## src/rtl/sdram_port_arbiter.sv

```systemverilog
// sdram_port_arbiter
//
// Shares one SDRAM controller write channel and one read channel between two
// clients. Port 0 is the capture stream and port 1 is the host/readout path.
// Each channel has a round-robin arbiter with a bounded grant hold, so that
// consecutive beats from one port tend to stay in one open row. Read data is
// returned in order. A 1-bit port-tag FIFO records which port issued each
// outstanding read and steers the returned data back to that port.
//
// Optional build macro:
//   SDRAM_ARB_P0_PRIO_EN - the write channel uses fixed priority instead:
//                          port 0 wins whenever p0_wvalid is high. The read
//                          channel is unaffected.
//
// Ports:
//   clk, rst                      controller clock; synchronous active-high reset
//   pK_awaddr/wdata/wvalid/wready client write channel, K = 0, 1
//   pK_araddr/arvalid/arready     client read request channel
//   pK_rdata/rvalid               client read return (rdata is shared)
//   s_awaddr/wdata/wvalid/wready  controller write channel
//   s_araddr/arvalid/arready      controller read request channel
//   s_rdata/rvalid                controller read return
//   rd_err                        sticky flag: read data returned with no read outstanding
module sdram_port_arbiter #(
  parameter int unsigned MAX_HOLD = 8,
  parameter int unsigned RD_DEPTH = 8
) (
  input  logic        clk,
  input  logic        rst,
  input  logic [23:0] p0_awaddr,
  input  logic [15:0] p0_wdata,
  input  logic        p0_wvalid,
  output logic        p0_wready,
  input  logic [23:0] p0_araddr,
  input  logic        p0_arvalid,
  output logic        p0_arready,
  output logic [15:0] p0_rdata,
  output logic        p0_rvalid,
  input  logic [23:0] p1_awaddr,
  input  logic [15:0] p1_wdata,
  input  logic        p1_wvalid,
  output logic        p1_wready,
  input  logic [23:0] p1_araddr,
  input  logic        p1_arvalid,
  output logic        p1_arready,
  output logic [15:0] p1_rdata,
  output logic        p1_rvalid,
  output logic [23:0] s_awaddr,
  output logic [15:0] s_wdata,
  output logic        s_wvalid,
  input  logic        s_wready,
  output logic [23:0] s_araddr,
  output logic        s_arvalid,
  input  logic        s_arready,
  input  logic [15:0] s_rdata,
  input  logic        s_rvalid,
  output logic        rd_err
);

  localparam int unsigned HW = $clog2(MAX_HOLD) + 1;
  localparam int unsigned PW = $clog2(RD_DEPTH);
  localparam logic [HW-1:0] HoldOne = HW'(1);
  localparam logic [HW-1:0] HoldMax = HW'(MAX_HOLD);
  localparam logic [PW:0]   CntFull = (PW + 1)'(RD_DEPTH);

  // Keep the current selection while it is requesting. Otherwise hand the
  // grant to the other port if that port is requesting.
  function automatic logic grant(input logic sel, input logic [1:0] valid);
    if (!valid[sel] && valid[~sel]) return ~sel;
    return sel;
  endfunction

  // Next {sel, hold}. hold counts consecutive beats accepted for sel. Once
  // MAX_HOLD beats have gone through while the other port waits, the grant
  // is handed over.
  function automatic logic [HW:0] arb_next(input logic sel, input logic [HW-1:0] hold,
                                           input logic [1:0] valid, input logic g,
                                           input logic hs);
    logic          sel_n;
    logic [HW-1:0] hold_n;
    logic [HW:0]   inc;
    sel_n  = sel;
    hold_n = hold;
    inc    = {1'b0, hold} + {1'b0, HoldOne};
    if (hs) begin
      if (g != sel) begin
        sel_n  = g;
        hold_n = HoldOne;
      end else if (valid[~sel] && (inc >= {1'b0, HoldMax})) begin
        sel_n  = ~sel;
        hold_n = '0;
      end else if (hold < HoldMax) begin
        hold_n = inc[HW-1:0];
      end
    end else if (!valid[sel]) begin
      hold_n = '0;
    end
    return {sel_n, hold_n};
  endfunction

  // ---------------------------------------------------------------------------
  // Write channel
  // ---------------------------------------------------------------------------
  logic [1:0] w_valid;
  logic       wg;
  logic       w_hs;

  assign w_valid = {p1_wvalid, p0_wvalid};

`ifdef SDRAM_ARB_P0_PRIO_EN
  // Fixed priority needs no arbitration state.
  assign wg = p0_wvalid ? 1'b0 : p1_wvalid;
`else
  logic          wsel_q, wsel_d;
  logic [HW-1:0] whold_q, whold_d;

  assign wg                 = grant(wsel_q, w_valid);
  assign {wsel_d, whold_d}  = arb_next(wsel_q, whold_q, w_valid, wg, w_hs);

  always_ff @(posedge clk) begin
    if (rst) begin
      wsel_q  <= 1'b0;
      whold_q <= '0;
    end else begin
      wsel_q  <= wsel_d;
      whold_q <= whold_d;
    end
  end
`endif

  assign s_awaddr  = wg ? p1_awaddr : p0_awaddr;
  assign s_wdata   = wg ? p1_wdata : p0_wdata;
  assign s_wvalid  = !rst && w_valid[wg];
  assign p0_wready = !rst && s_wready && !wg;
  assign p1_wready = !rst && s_wready && wg;
  assign w_hs      = s_wvalid && s_wready;

  // ---------------------------------------------------------------------------
  // Read request channel
  // ---------------------------------------------------------------------------
  logic [1:0]    r_valid;
  logic          rg;
  logic          r_hs;
  logic          rsel_q, rsel_d;
  logic [HW-1:0] rhold_q, rhold_d;
  logic          tag_full;
  logic          tag_empty;

  assign r_valid           = {p1_arvalid, p0_arvalid};
  assign rg                = grant(rsel_q, r_valid);
  assign {rsel_d, rhold_d} = arb_next(rsel_q, rhold_q, r_valid, rg, r_hs);

  // Full blocks new requests even if a pop happens in the same cycle. This
  // keeps the ready path independent of s_rvalid.
  assign s_araddr   = rg ? p1_araddr : p0_araddr;
  assign s_arvalid  = !rst && r_valid[rg] && !tag_full;
  assign p0_arready = !rst && s_arready && !tag_full && !rg;
  assign p1_arready = !rst && s_arready && !tag_full && rg;
  assign r_hs       = s_arvalid && s_arready;

  // ---------------------------------------------------------------------------
  // Port-tag FIFO and return routing
  // ---------------------------------------------------------------------------
  logic [RD_DEPTH-1:0] tag_mem_q;
  logic [PW-1:0]       wr_ptr_q, rd_ptr_q;
  logic [PW:0]         cnt_q, cnt_d;
  logic                rd_err_q, rd_err_d;
  logic                pop;
  logic                head;

  assign tag_full  = (cnt_q == CntFull);
  assign tag_empty = (cnt_q == '0);
  assign pop       = !rst && s_rvalid && !tag_empty;
  assign head      = tag_mem_q[rd_ptr_q];

  always_comb begin
    cnt_d = cnt_q;
    unique case ({r_hs, pop})
      2'b10:   cnt_d = cnt_q + (PW + 1)'(1);
      2'b01:   cnt_d = cnt_q - (PW + 1)'(1);
      default: cnt_d = cnt_q;
    endcase
  end

  assign rd_err_d = rd_err_q || (s_rvalid && tag_empty);

  always_ff @(posedge clk) begin
    if (rst) begin
      rsel_q    <= 1'b0;
      rhold_q   <= '0;
      tag_mem_q <= '0;
      wr_ptr_q  <= '0;
      rd_ptr_q  <= '0;
      cnt_q     <= '0;
      rd_err_q  <= 1'b0;
    end else begin
      rsel_q   <= rsel_d;
      rhold_q  <= rhold_d;
      cnt_q    <= cnt_d;
      rd_err_q <= rd_err_d;
      if (r_hs) begin
        tag_mem_q[wr_ptr_q] <= rg;
        wr_ptr_q            <= wr_ptr_q + PW'(1);
      end
      if (pop) begin
        rd_ptr_q <= rd_ptr_q + PW'(1);
      end
    end
  end

  assign p0_rdata  = s_rdata;
  assign p1_rdata  = s_rdata;
  assign p0_rvalid = pop && !head;
  assign p1_rvalid = pop && head;
  assign rd_err    = rd_err_q;

endmodule

```

## config.mk

```make
export PLATFORM = asap7
export DESIGN_NAME = sdram_port_arbiter
export DESIGN_NICKNAME = d
export VERILOG_FILES = /design/src/rtl/sdram_port_arbiter.sv
export SDC_FILE = /design/constraint.sdc
export NUM_CORES = 1
export LEC_CHECK = 0
export BUFFER_PORTS_ARGS = -buffer_cell BUFx2_ASAP7_75t_R
export CORE_MARGIN = 1.5
export CORE_UTILIZATION = 47
export CORNER = TC
export DETAILED_ROUTE_END_ITERATION = 12
export PLACE_DENSITY_LB_ADDON = 0.1
export SYNTH_ARGS = -nofsm -noshare
export SYNTH_HDL_FRONTEND = slang
export SYNTH_SLANG_ARGS = --single-unit
```

## constraint.sdc

```tcl
# times in ps, capacitances in fF
create_clock -name clk -period 1017 [get_ports clk]
set_input_delay 101.7 -clock clk [delete_from_list [all_inputs] [get_ports clk]]
set_output_delay 101.7 -clock clk [all_outputs]
set_load 0.5 [all_outputs]
```

==> Flow_metrics.wiki, run 1 <==
{| class="wikitable"
! Metric !! Value
|-
| Average cell area after synthesis || between 0.1 and 0.15 um^2
|-
| Result of the run || complete, no violations
|-
| Endpoints failing hold || 0
|-
| Row Count || 35
|-
| Sequential share of the synthesized area || 19.2%
|-
| Worst slew margin relative to its limit || 55.8%
|-
| R2R Setup Slk || ~660 ps
|-
| Detailed-placement wirelength estimate || ~1100 um
|-
| Wire length after detailed routing || around 1300 um
|-
| Peak supply drop || 0.585 mV
|-
| Power density cells || 1910 mW/mm^2
|-
| Max-slew violation count || 0
|-
| Max Clock Skew || 4.68 ps
|-
| M3 wire length || 483 um
|-
| Total Routing Usage GR || 9.17%
|-
| Series of cell instances along the critical path || BUFx2, INVx3, OA211x2, AND2x2, BUFx2
|-
| M2 wire length || 465 um
|-
| DRC marker count from the first detailed-route iteration || 102
|-
| Highest signal layer in the routed design || M6
|-
| Worst setup path start || rst
|-
| Multi-input gate area in the final layout || 29.7 um^2
|-
| Total vias in the final route || between 4000 and 5000
|-
| Sum Neg Setup Slack || 0 ps
|-
| Longest individual stage delay on the worst path || 73 ps
|-
| Number of clock sinks || 29
|-
| Final setup viols || 0
|-
| Count of different cell masters after synthesis || 37
|-
| Minimum period implied by the final worst setup slack || roughly 420 ps
|-
| Clock slew seen by the registers of the worst setup and hold paths || about 28 ps
|-
| Floorplan core area || about 91 um^2
|-
| Setup repair after global routing missed its margin || false
|-
| Number of instances on the worst hold path || 1
|-
| R2r endpoint || cnt_q[2]$_SDFFE_PP0P_
|-
| Worst hold-check slack || 58.6 ps
|-
| Proportion of synthesized flip-flops having asynchronous set or reset || 0%
|-
| Cell type contributing the most total cell area after synthesis || DFFHQNx1_ASAP7_75t_R
|-
| Maximum number of pins on one net before global-route repair || 42
|-
| Largest family of logic cells by synthesized area || compound AO/OA/AOI/OAI gates
|-
| Number of synthesis warnings || 1
|-
| Share of final-layout standard cells stronger than drive strength 1 || 61.0%
|-
| Final net count || 730
|-
| Drc violations || 0
|-
| RePlAce Congestion || about 0.55
|-
| Synthesized-area fraction occupied by and/or/nand/nor cells || 31.7%
|-
| Hold Startpoint || tag_mem_q[4]$_SDFFE_PP0P_
|-
| Kind of capture point of the worst setup path || output port
|-
| Type of the most critical hold path || register to register
|-
| Clock tree from TritonCTS || done
|-
| Final period util || 41.1%
|-
| Number of cell instances on the worst register-to-register path || 8
|-
| Adder-cell share of the synthesized area || 1.65%
|-
| Residual overflow from global routing || 0
|-
| Max Clk Rate || 2400 MHz
|-
| Post-route antenna net violation count || 0
|-
| Number of flip-flops and latches in the synthesized netlist || 29
|-
| Top FF cell, synth || DFFHQNx1_ASAP7_75t_R
|-
| Area occupied by registers || 8.46 um^2
|-
| Cts hold-fix bufs || 0
|-
| Area share of the largest cell type after synthesis || 19.2%
|-
| Clock Tree Buf Depth || 2
|-
| Total clock buffers created by CTS || 5
|-
| Static leakage || 0.0512 uW
|-
| Required time reported for the critical path endpoint || 915 ps
|-
| H-tree depth || 2
|-
| Xor/xnor share of the synthesized area || 1.45%
|-
| Resize count post-CTS || 0
|-
| Main area contributors after synthesis || DFFHQNx1_ASAP7_75t_R (19%), AO21x1_ASAP7_75t_R (17%), AND2x2_ASAP7_75t_R (15%)
|-
| Via density per instance || 6.72
|-
| Skew-Pair Late Insertion Delay || 51 ps
|-
| Inserted Diodes || 0
|-
| Average wire per cell in the routed design || roughly 2.0 um
|-
| Overall die area || 161 um^2
|-
| Width of the die || 12.7 um
|-
| Arr. time, crit path || 316 ps
|-
| Category of the most critical setup path || input pin to output port
|-
| Initial core utilization || 48.3%
|-
| Global-route wire length before repair || between 1500 and 2000 um
|-
| Critical Path Fanout Max || 27
|-
| Fill cells || 561
|-
| Setup Buffers After CTS || 0
|-
| Area of the mapped netlist || 44.1 um^2
|-
| Number of instances in the synthesized netlist || roughly 420
|-
| Reg2reg start || cnt_q[2]$_SDFFE_PP0P_
|-
| Count of maximum capacitance violations || 0
|-
| Number of global-route vias before repair || 4065
|-
| Buffer type at the clock tree root || BUFx2_ASAP7_75t_R
|-
| I/O pins || approximately 260
|-
| Area Growth Syn to Fin || 30.7%
|-
| Most frequent cell on the critical path || BUFx2_ASAP7_75t_R
|-
| Measured slew at the worst slew-check pin || 142 ps
|-
| Slowest stage cell, crit path || OA211x2_ASAP7_75t_R
|-
| Port Buffers || 209
|-
| Vertical die dimension || 12.7 um
|-
| Min-Delay Endpoint || tag_mem_q[4]$_SDFFE_PP0P_
|-
| M4 wirelength from detailed routing || 228 um
|-
| Net count after synthesis || 570
|-
| Compound-gate portion of the synthesized area || between 30% and 40%
|-
| TritonRoute pass-1 iters || 3
|-
| Startpoint Class || input pin
|}
==> worst max-delay path by stage <==
stage	to	slack, ps	cells after the start
finish	p1_arready	599	5
global route	p1_arready	590	5
CTS	p1_arready	600	5
detailed placement	cnt_q[2]$_SDFFE_PP0P_	549	9
global placement	cnt_q[2]$_SDFFE_PP0P_	554	9
floorplan	cnt_q[2]$_SDFFE_PP0P_	667	9
==> kinds of logic (layout without fill, tap and decap cells) <==
family,Yosys count,after routing
compound gates,138,138
xor+xnor,4,4
fa+ha+maj,5,5
buf+inv,90,251
flops,29,29
simple gates,150,150
==> placed cells by master (no fill, tap or decap), drive strengths merged, types with 11 or more instances in the layout <==
cell type,Yosys,final
AO21,84,84
DFFHQN,29,29
NAND2,19,19
OR3,11,11
INV,34,34
AND3,11,11
OA211,21,21
BUF,56,217
AND2,78,78
==> critical path: cells and delay by family <==
| family | cells | cell delay, ps |
|---|---|---|
| AO/OA/AOI/OAI | 1 | 73 |
| buffers and inverters | 3 | 105 |
| AND/OR/NAND/NOR | 1 | 30 |
==> synthesized netlist by cell type, drive strengths merged (6+ instances only) <==
| master | number |
|---|---|
| AO21 | 84 |
| AND2 | 78 |
| BUF | 56 |
| INV | 34 |
| DFFHQN | 29 |
| OA211 | 21 |
| NAND2 | 19 |
| AND3 | 11 |
| OR3 | 11 |
| NOR2 | 9 |
| OA21 | 9 |
| OAI21 | 6 |
| OR5 | 6 |
==> cell type report <==
class | count | area share (%)
well taps | 70 | 3.54
inverters | 34 | 2.63
repair buffers | 209 | 26.4
clock buffers | 8 | 1.39
multi-input cells | 297 | 51.4
flip-flops and latches | 29 | 14.7
==> per-layer routing <==
metal	global-route usage (%)	vias to the layer above
M5	4.07	33
M6	0.536	0
M4	5.96	100
M3	15.2	365
M2	19.9	2128
M1	-	1721
M7	0	-
==> through the flow <==
step                      cell area, um^2  setup WS, ps  power (uW)  util (%)  instances
after floorplan                      44.1           667        70.8         -        416
after global placement               56.9           554        86.6      62.3        639
after detailed placement             56.9           549        87.1      62.3        639
after CTS                            57.7           600         110      63.2        647
after global routing                 57.7           590         114      63.2        647
final                                57.7           599         110      63.2        647
==> power breakdown <==
part / switching, uW / internal, uW
Sequential: 2.07 / 35.5
Combinational: 19.0 / 28.9
Clock: 12.0 / 12.6
Total: 33.1 / 77.0
==> sequential cells by signal (all words and copies together), names as in the netlist <==
register / count
cnt_q: 4
rd_err: 1
rd_ptr_q: 3
rhold_q: 4
rsel_q: 1
tag_mem_q: 8
whold_q: 4
wr_ptr_q: 3
wsel_q: 1
(Power assumes the default switching activity.)
==> inputs of run 2 (changes only) <==
--- a/config.mk
+++ b/config.mk
@@ -5,9 +5,10 @@
 export SDC_FILE = /design/constraint.sdc
 export NUM_CORES = 1
 export LEC_CHECK = 0
+export ABC_AREA = 1
 export BUFFER_PORTS_ARGS = -buffer_cell BUFx2_ASAP7_75t_R
 export CORE_MARGIN = 1.5
-export CORE_UTILIZATION = 47
+export CORE_UTILIZATION = 44
 export CORNER = TC
 export DETAILED_ROUTE_END_ITERATION = 12
 export PLACE_DENSITY_LB_ADDON = 0.1
==> constraint.sdc (replaced) <==
# times in ps, capacitances in fF
create_clock -name clk -period 422 [get_ports clk]
set_input_delay 42.2 -clock clk [delete_from_list [all_inputs] [get_ports clk]]
set_output_delay 42.2 -clock clk [all_outputs]
set_load 0.5 [all_outputs]
==> run 2 against run 1 <==
Compared with the run above:
- clock power rose by 90%
- die area is 7.5% higher
- first-iteration DRC count shrank 38%
- largest power group unchanged
==> Flow_metrics.wiki, run 2 <==
{| class="wikitable"
! Metric !! Value
|-
| Result of the run || complete, no violations (unchanged)
|-
| Skew-Pair Late Insertion Delay || 50 ps (was 51 ps)
|-
| Setup Buffers After CTS || 0 (unchanged)
|-
| Most repeated cell in the gate-level netlist after synthesis || AO21x1_ASAP7_75t_R (unchanged)
|-
| Multi-input gate area in the final layout || 30.3 um^2 (was 29.7 um^2)
|-
| Via density per instance || 6.52 (was 6.72)
|-
| Number of non-filler instances in the completed layout || 681 (was 647)
|-
| Total power consumption of the routed design || 277 uW (was 110 uW)
|-
| Type of the most critical hold path || input pin to register (was register to register)
|-
| Area occupied by registers || 8.46 um^2 (unchanged)
|-
| Endpoints failing hold || 0 (unchanged)
|-
| Area share of the largest cell type after synthesis || 18.6% (was 19.2%)
|-
| Count of different cell masters after synthesis || 31 (was 37)
|-
| Post-route antenna net violation count || 0 (unchanged)
|-
| Max FFs per register || 8 (unchanged)
|-
| Top cell types by occurrence after synthesis || AO21x1_ASAP7_75t_R (80), AND3x1_ASAP7_75t_R (52), BUFx2_ASAP7_75t_R (52), INVx1_ASAP7_75t_R (38) (was AO21x1_ASAP7_75t_R (84), AND2x2_ASAP7_75t_R (78), BUFx2_ASAP7_75t_R (49), INVx1_ASAP7_75t_R (33), DFFHQNx1_ASAP7_75t_R (29))
|-
| Average cell area after synthesis || 0.103 um^2 (was 0.106 um^2)
|-
| Share of final-layout standard cells stronger than drive strength 1 || 46.1% (was 61.0%)
|-
| Sequential share of the synthesized area || 18.6% (was 19.2%)
|-
| Drc violations || 0 (unchanged)
|-
| Main area contributors after synthesis || DFFHQNx1_ASAP7_75t_R (19%), AO21x1_ASAP7_75t_R (15%), AND3x1_ASAP7_75t_R (10%) (was DFFHQNx1_ASAP7_75t_R (19%), AO21x1_ASAP7_75t_R (17%), AND2x2_ASAP7_75t_R (15%))
|-
| Maximum number of pins on one net before global-route repair || 41 (was 42)
|-
| DRC marker count from the first detailed-route iteration || 63 (was 102)
|-
| Kind of capture point of the worst setup path || output port (unchanged)
|-
| Setup repair after global routing missed its margin || false (unchanged)
|-
| Critical Path Fanout Max || 25 (was 27)
|-
| Final Util || 58.8% (was 63.2%)
|-
| Max-slew violation count || 0 (unchanged)
|-
| Top FF cell, synth || DFFHQNx1_ASAP7_75t_R (unchanged)
|-
| Max Clk Rate || 2740 MHz
|-
| Inserted Diodes || 0 (unchanged)
|-
| Number of global-route vias before repair || 4026 (was 4065)
|-
| Cts hold-fix bufs || 0 (unchanged)
|-
| Minimum period implied by the final worst setup slack || ~360 ps
|-
| Total Routing Usage GR || 9.02% (was 9.17%)
|-
| Final period util || between 80% and 90%
|-
| Floorplan core area || 101 um^2 (was 91.3 um^2)
|-
| Proportion of synthesized flip-flops having asynchronous set or reset || 0% (unchanged)
|-
| Worst slew margin relative to its limit || 66.7% (was 55.8%)
|-
| Worst path setup slack after routing || 57.4 ps (was 599 ps)
|-
| Commonest non-fill, non-tap cells in the layout || BUFx2_ASAP7_75t_R (215), AO21x1_ASAP7_75t_R (80), AND3x1_ASAP7_75t_R (52), INVx1_ASAP7_75t_R (38) (was BUFx2_ASAP7_75t_R (214), AO21x1_ASAP7_75t_R (84), AND2x2_ASAP7_75t_R (78), INVx1_ASAP7_75t_R (33), DFFHQNx1_ASAP7_75t_R (29))
|-
| Clock Tree Buf Depth || 2 (unchanged)
|-
| Register ranked first by flip-flop count || tag_mem_q (unchanged)
|-
| Residual overflow from global routing || 0 (unchanged)
|-
| Port Buffers || 209 (unchanged)
|-
| Total vias in the final route || 4440 (was 4347)
|-
| Measured slew at the worst slew-check pin || 107 ps (was 142 ps)
|-
| Clock slew seen by the registers of the worst setup and hold paths || 29 ps (was 28 ps)
|-
| Area of the mapped netlist || 45.4 um^2 (was 44.1 um^2)
|-
| Number of instances in the synthesized netlist || 442 (was 416)
|-
| Number of flip-flops and latches in the synthesized netlist || 29 (unchanged)
|-
| Average wire per cell in the routed design || 1.97 um (was 1.98 um)
|-
| Peak supply drop || 1.44 mV (was 0.585 mV)
|-
| Wire length after detailed routing || 1340 um (was 1280 um)
|-
| Commonest non-fill, non-tap cell in the layout || BUFx2_ASAP7_75t_R (unchanged)
|-
| TritonRoute pass-1 iters || 3 (unchanged)
|-
| Number of clock sinks || 29 (unchanged)
|-
| Dpl ws || 109 ps (was 549 ps)
|-
| Width of the die || 13.2 um (was 12.7 um)
|-
| Arr. time, crit path || 322 ps (was 316 ps)
|-
| Static leakage || 0.0504 uW (was 0.0512 uW)
|-
| H-tree depth || 2 (unchanged)
|-
| Count of maximum capacitance violations || 0 (unchanged)
|-
| I/O pins || 258 (unchanged)
|-
| Vertical die dimension || 13.2 um (was 12.7 um)
|-
| Row Count || 37 (was 35)
|-
| Required time reported for the critical path endpoint || 380 ps (was 915 ps)
|-
| Sum Neg Setup Slack || 0 ps (unchanged)
|-
| Number of synthesis warnings || 1 (unchanged)
|-
| Final setup viols || 0 (unchanged)
|-
| Category of the most critical setup path || register to output port (was input pin to output port)
|-
| Initial core utilization || 45.0% (was 48.3%)
|-
| Power density cells || 4670 mW/mm^2 (was 1910 mW/mm^2)
|-
| Global-route wire length before repair || 2100 um (was 1990 um)
|-
| Max Clock Skew || 4.09 ps (was 4.68 ps)
|-
| Detailed-placement wirelength estimate || 1150 um (was 1070 um)
|-
| Fill cells || 603 (was 561)
|-
| Overall die area || 173 um^2 (was 161 um^2)
|-
| Number of cells in the design after placement || 674 (was 639)
|-
| Cell type contributing the most total cell area after synthesis || DFFHQNx1_ASAP7_75t_R (unchanged)
|-
| Net count after synthesis || 596 (was 570)
|-
| Resize count post-CTS || 0 (unchanged)
|-
| Area Growth Syn to Fin || 30.7% (about the same)
|-
| Buffer type at the clock tree root || BUFx2_ASAP7_75t_R (unchanged)
|-
| Startpoint Class || register (was input pin)
|-
| Total clock buffers created by CTS || 5 (unchanged)
|-
| RePlAce Congestion || 0.536 (was 0.551)
|-
| Final net count || 761 (was 730)
|-
| Clock tree from TritonCTS || done (unchanged)
|}
run 2: per-layer routing:
layer | track usage [%] | wire length [um]
M7 | 0 | 0
M6 | 0.211 | 2
M3 | 15.3 | 532
M5 | 3.45 | 89
M4 | 5.20 | 215
M2 | 20.5 | 503
run 2: through the flow:
stage / hold WS (ps) / instance area [um^2]
after floorplan: 56.0 / 45.4
after global routing: 28.0 / 59.3
after global placement: 64.0 / 58.8
after detailed placement: 64.2 / 58.8
final: 28.7 / 59.3
after CTS: 28.0 / 59.3
run 2: where the power goes:
group / internal, uW / leakage (uW) / total (uW) / switching (uW)
sequential: 88.5 / 0.00641 / 94.4 / 5.87
clock: 18.7 / 0.000546 / 46.9 / 28.2
combinational: 69.8 / 0.0434 / 136 / 66.0
run 2: layout make-up:
| class | instances | area share [%] |
|---|---|---|
| repair buffers | 215 | 26.6 |
| multi-input cells | 312 | 51.1 |
| inverters | 44 | 3.54 |
| well taps | 74 | 3.64 |
| clock buffers | 7 | 0.934 |
| flip-flops and latches | 29 | 14.3 |
run 2: path summary, 6_finish.rpt:
check / start / to / slack, ps / cells after the start
worst min-delay path: rst / cnt_q[2]$_SDFFE_PP0P_ / 29 / 2
worst max register to register: cnt_q[3]$_SDFFE_PP0P_ / wr_ptr_q[2]$_SDFFE_PP0P_ / 114 / 9
worst max-delay path: rsel_q$_SDFFE_PP0P_ / s_araddr[5] / 57 / 6
worst min register to register: rd_err$_SDFF_PP0_ / rd_err$_SDFF_PP0_ / 63 / 2
run 2: cell families (layout without fill, tap and decap cells):
logic type	Yosys count	in the layout	share of synthesized area, %
xor gates and xnor gates	5	5	1.80
AOI/OAI and AO/OA	143	143	31.3
DFF	29	29	18.6
adders and majority gates	1	1	0.450
buffers and inverters	101	266	14.6
and+or+nand+nor	163	163	33.1
run 2: critical path, cell delays in order, from the launching register on:
cell and delay, ps:
DFFHQNx1_ASAP7_75t_R 83, NOR2x1_ASAP7_75t_R 29, AO21x1_ASAP7_75t_R 40, BUFx3_ASAP7_75t_R 42
AND2x2_ASAP7_75t_R 31, AO21x1_ASAP7_75t_R 22, BUFx2_ASAP7_75t_R 20
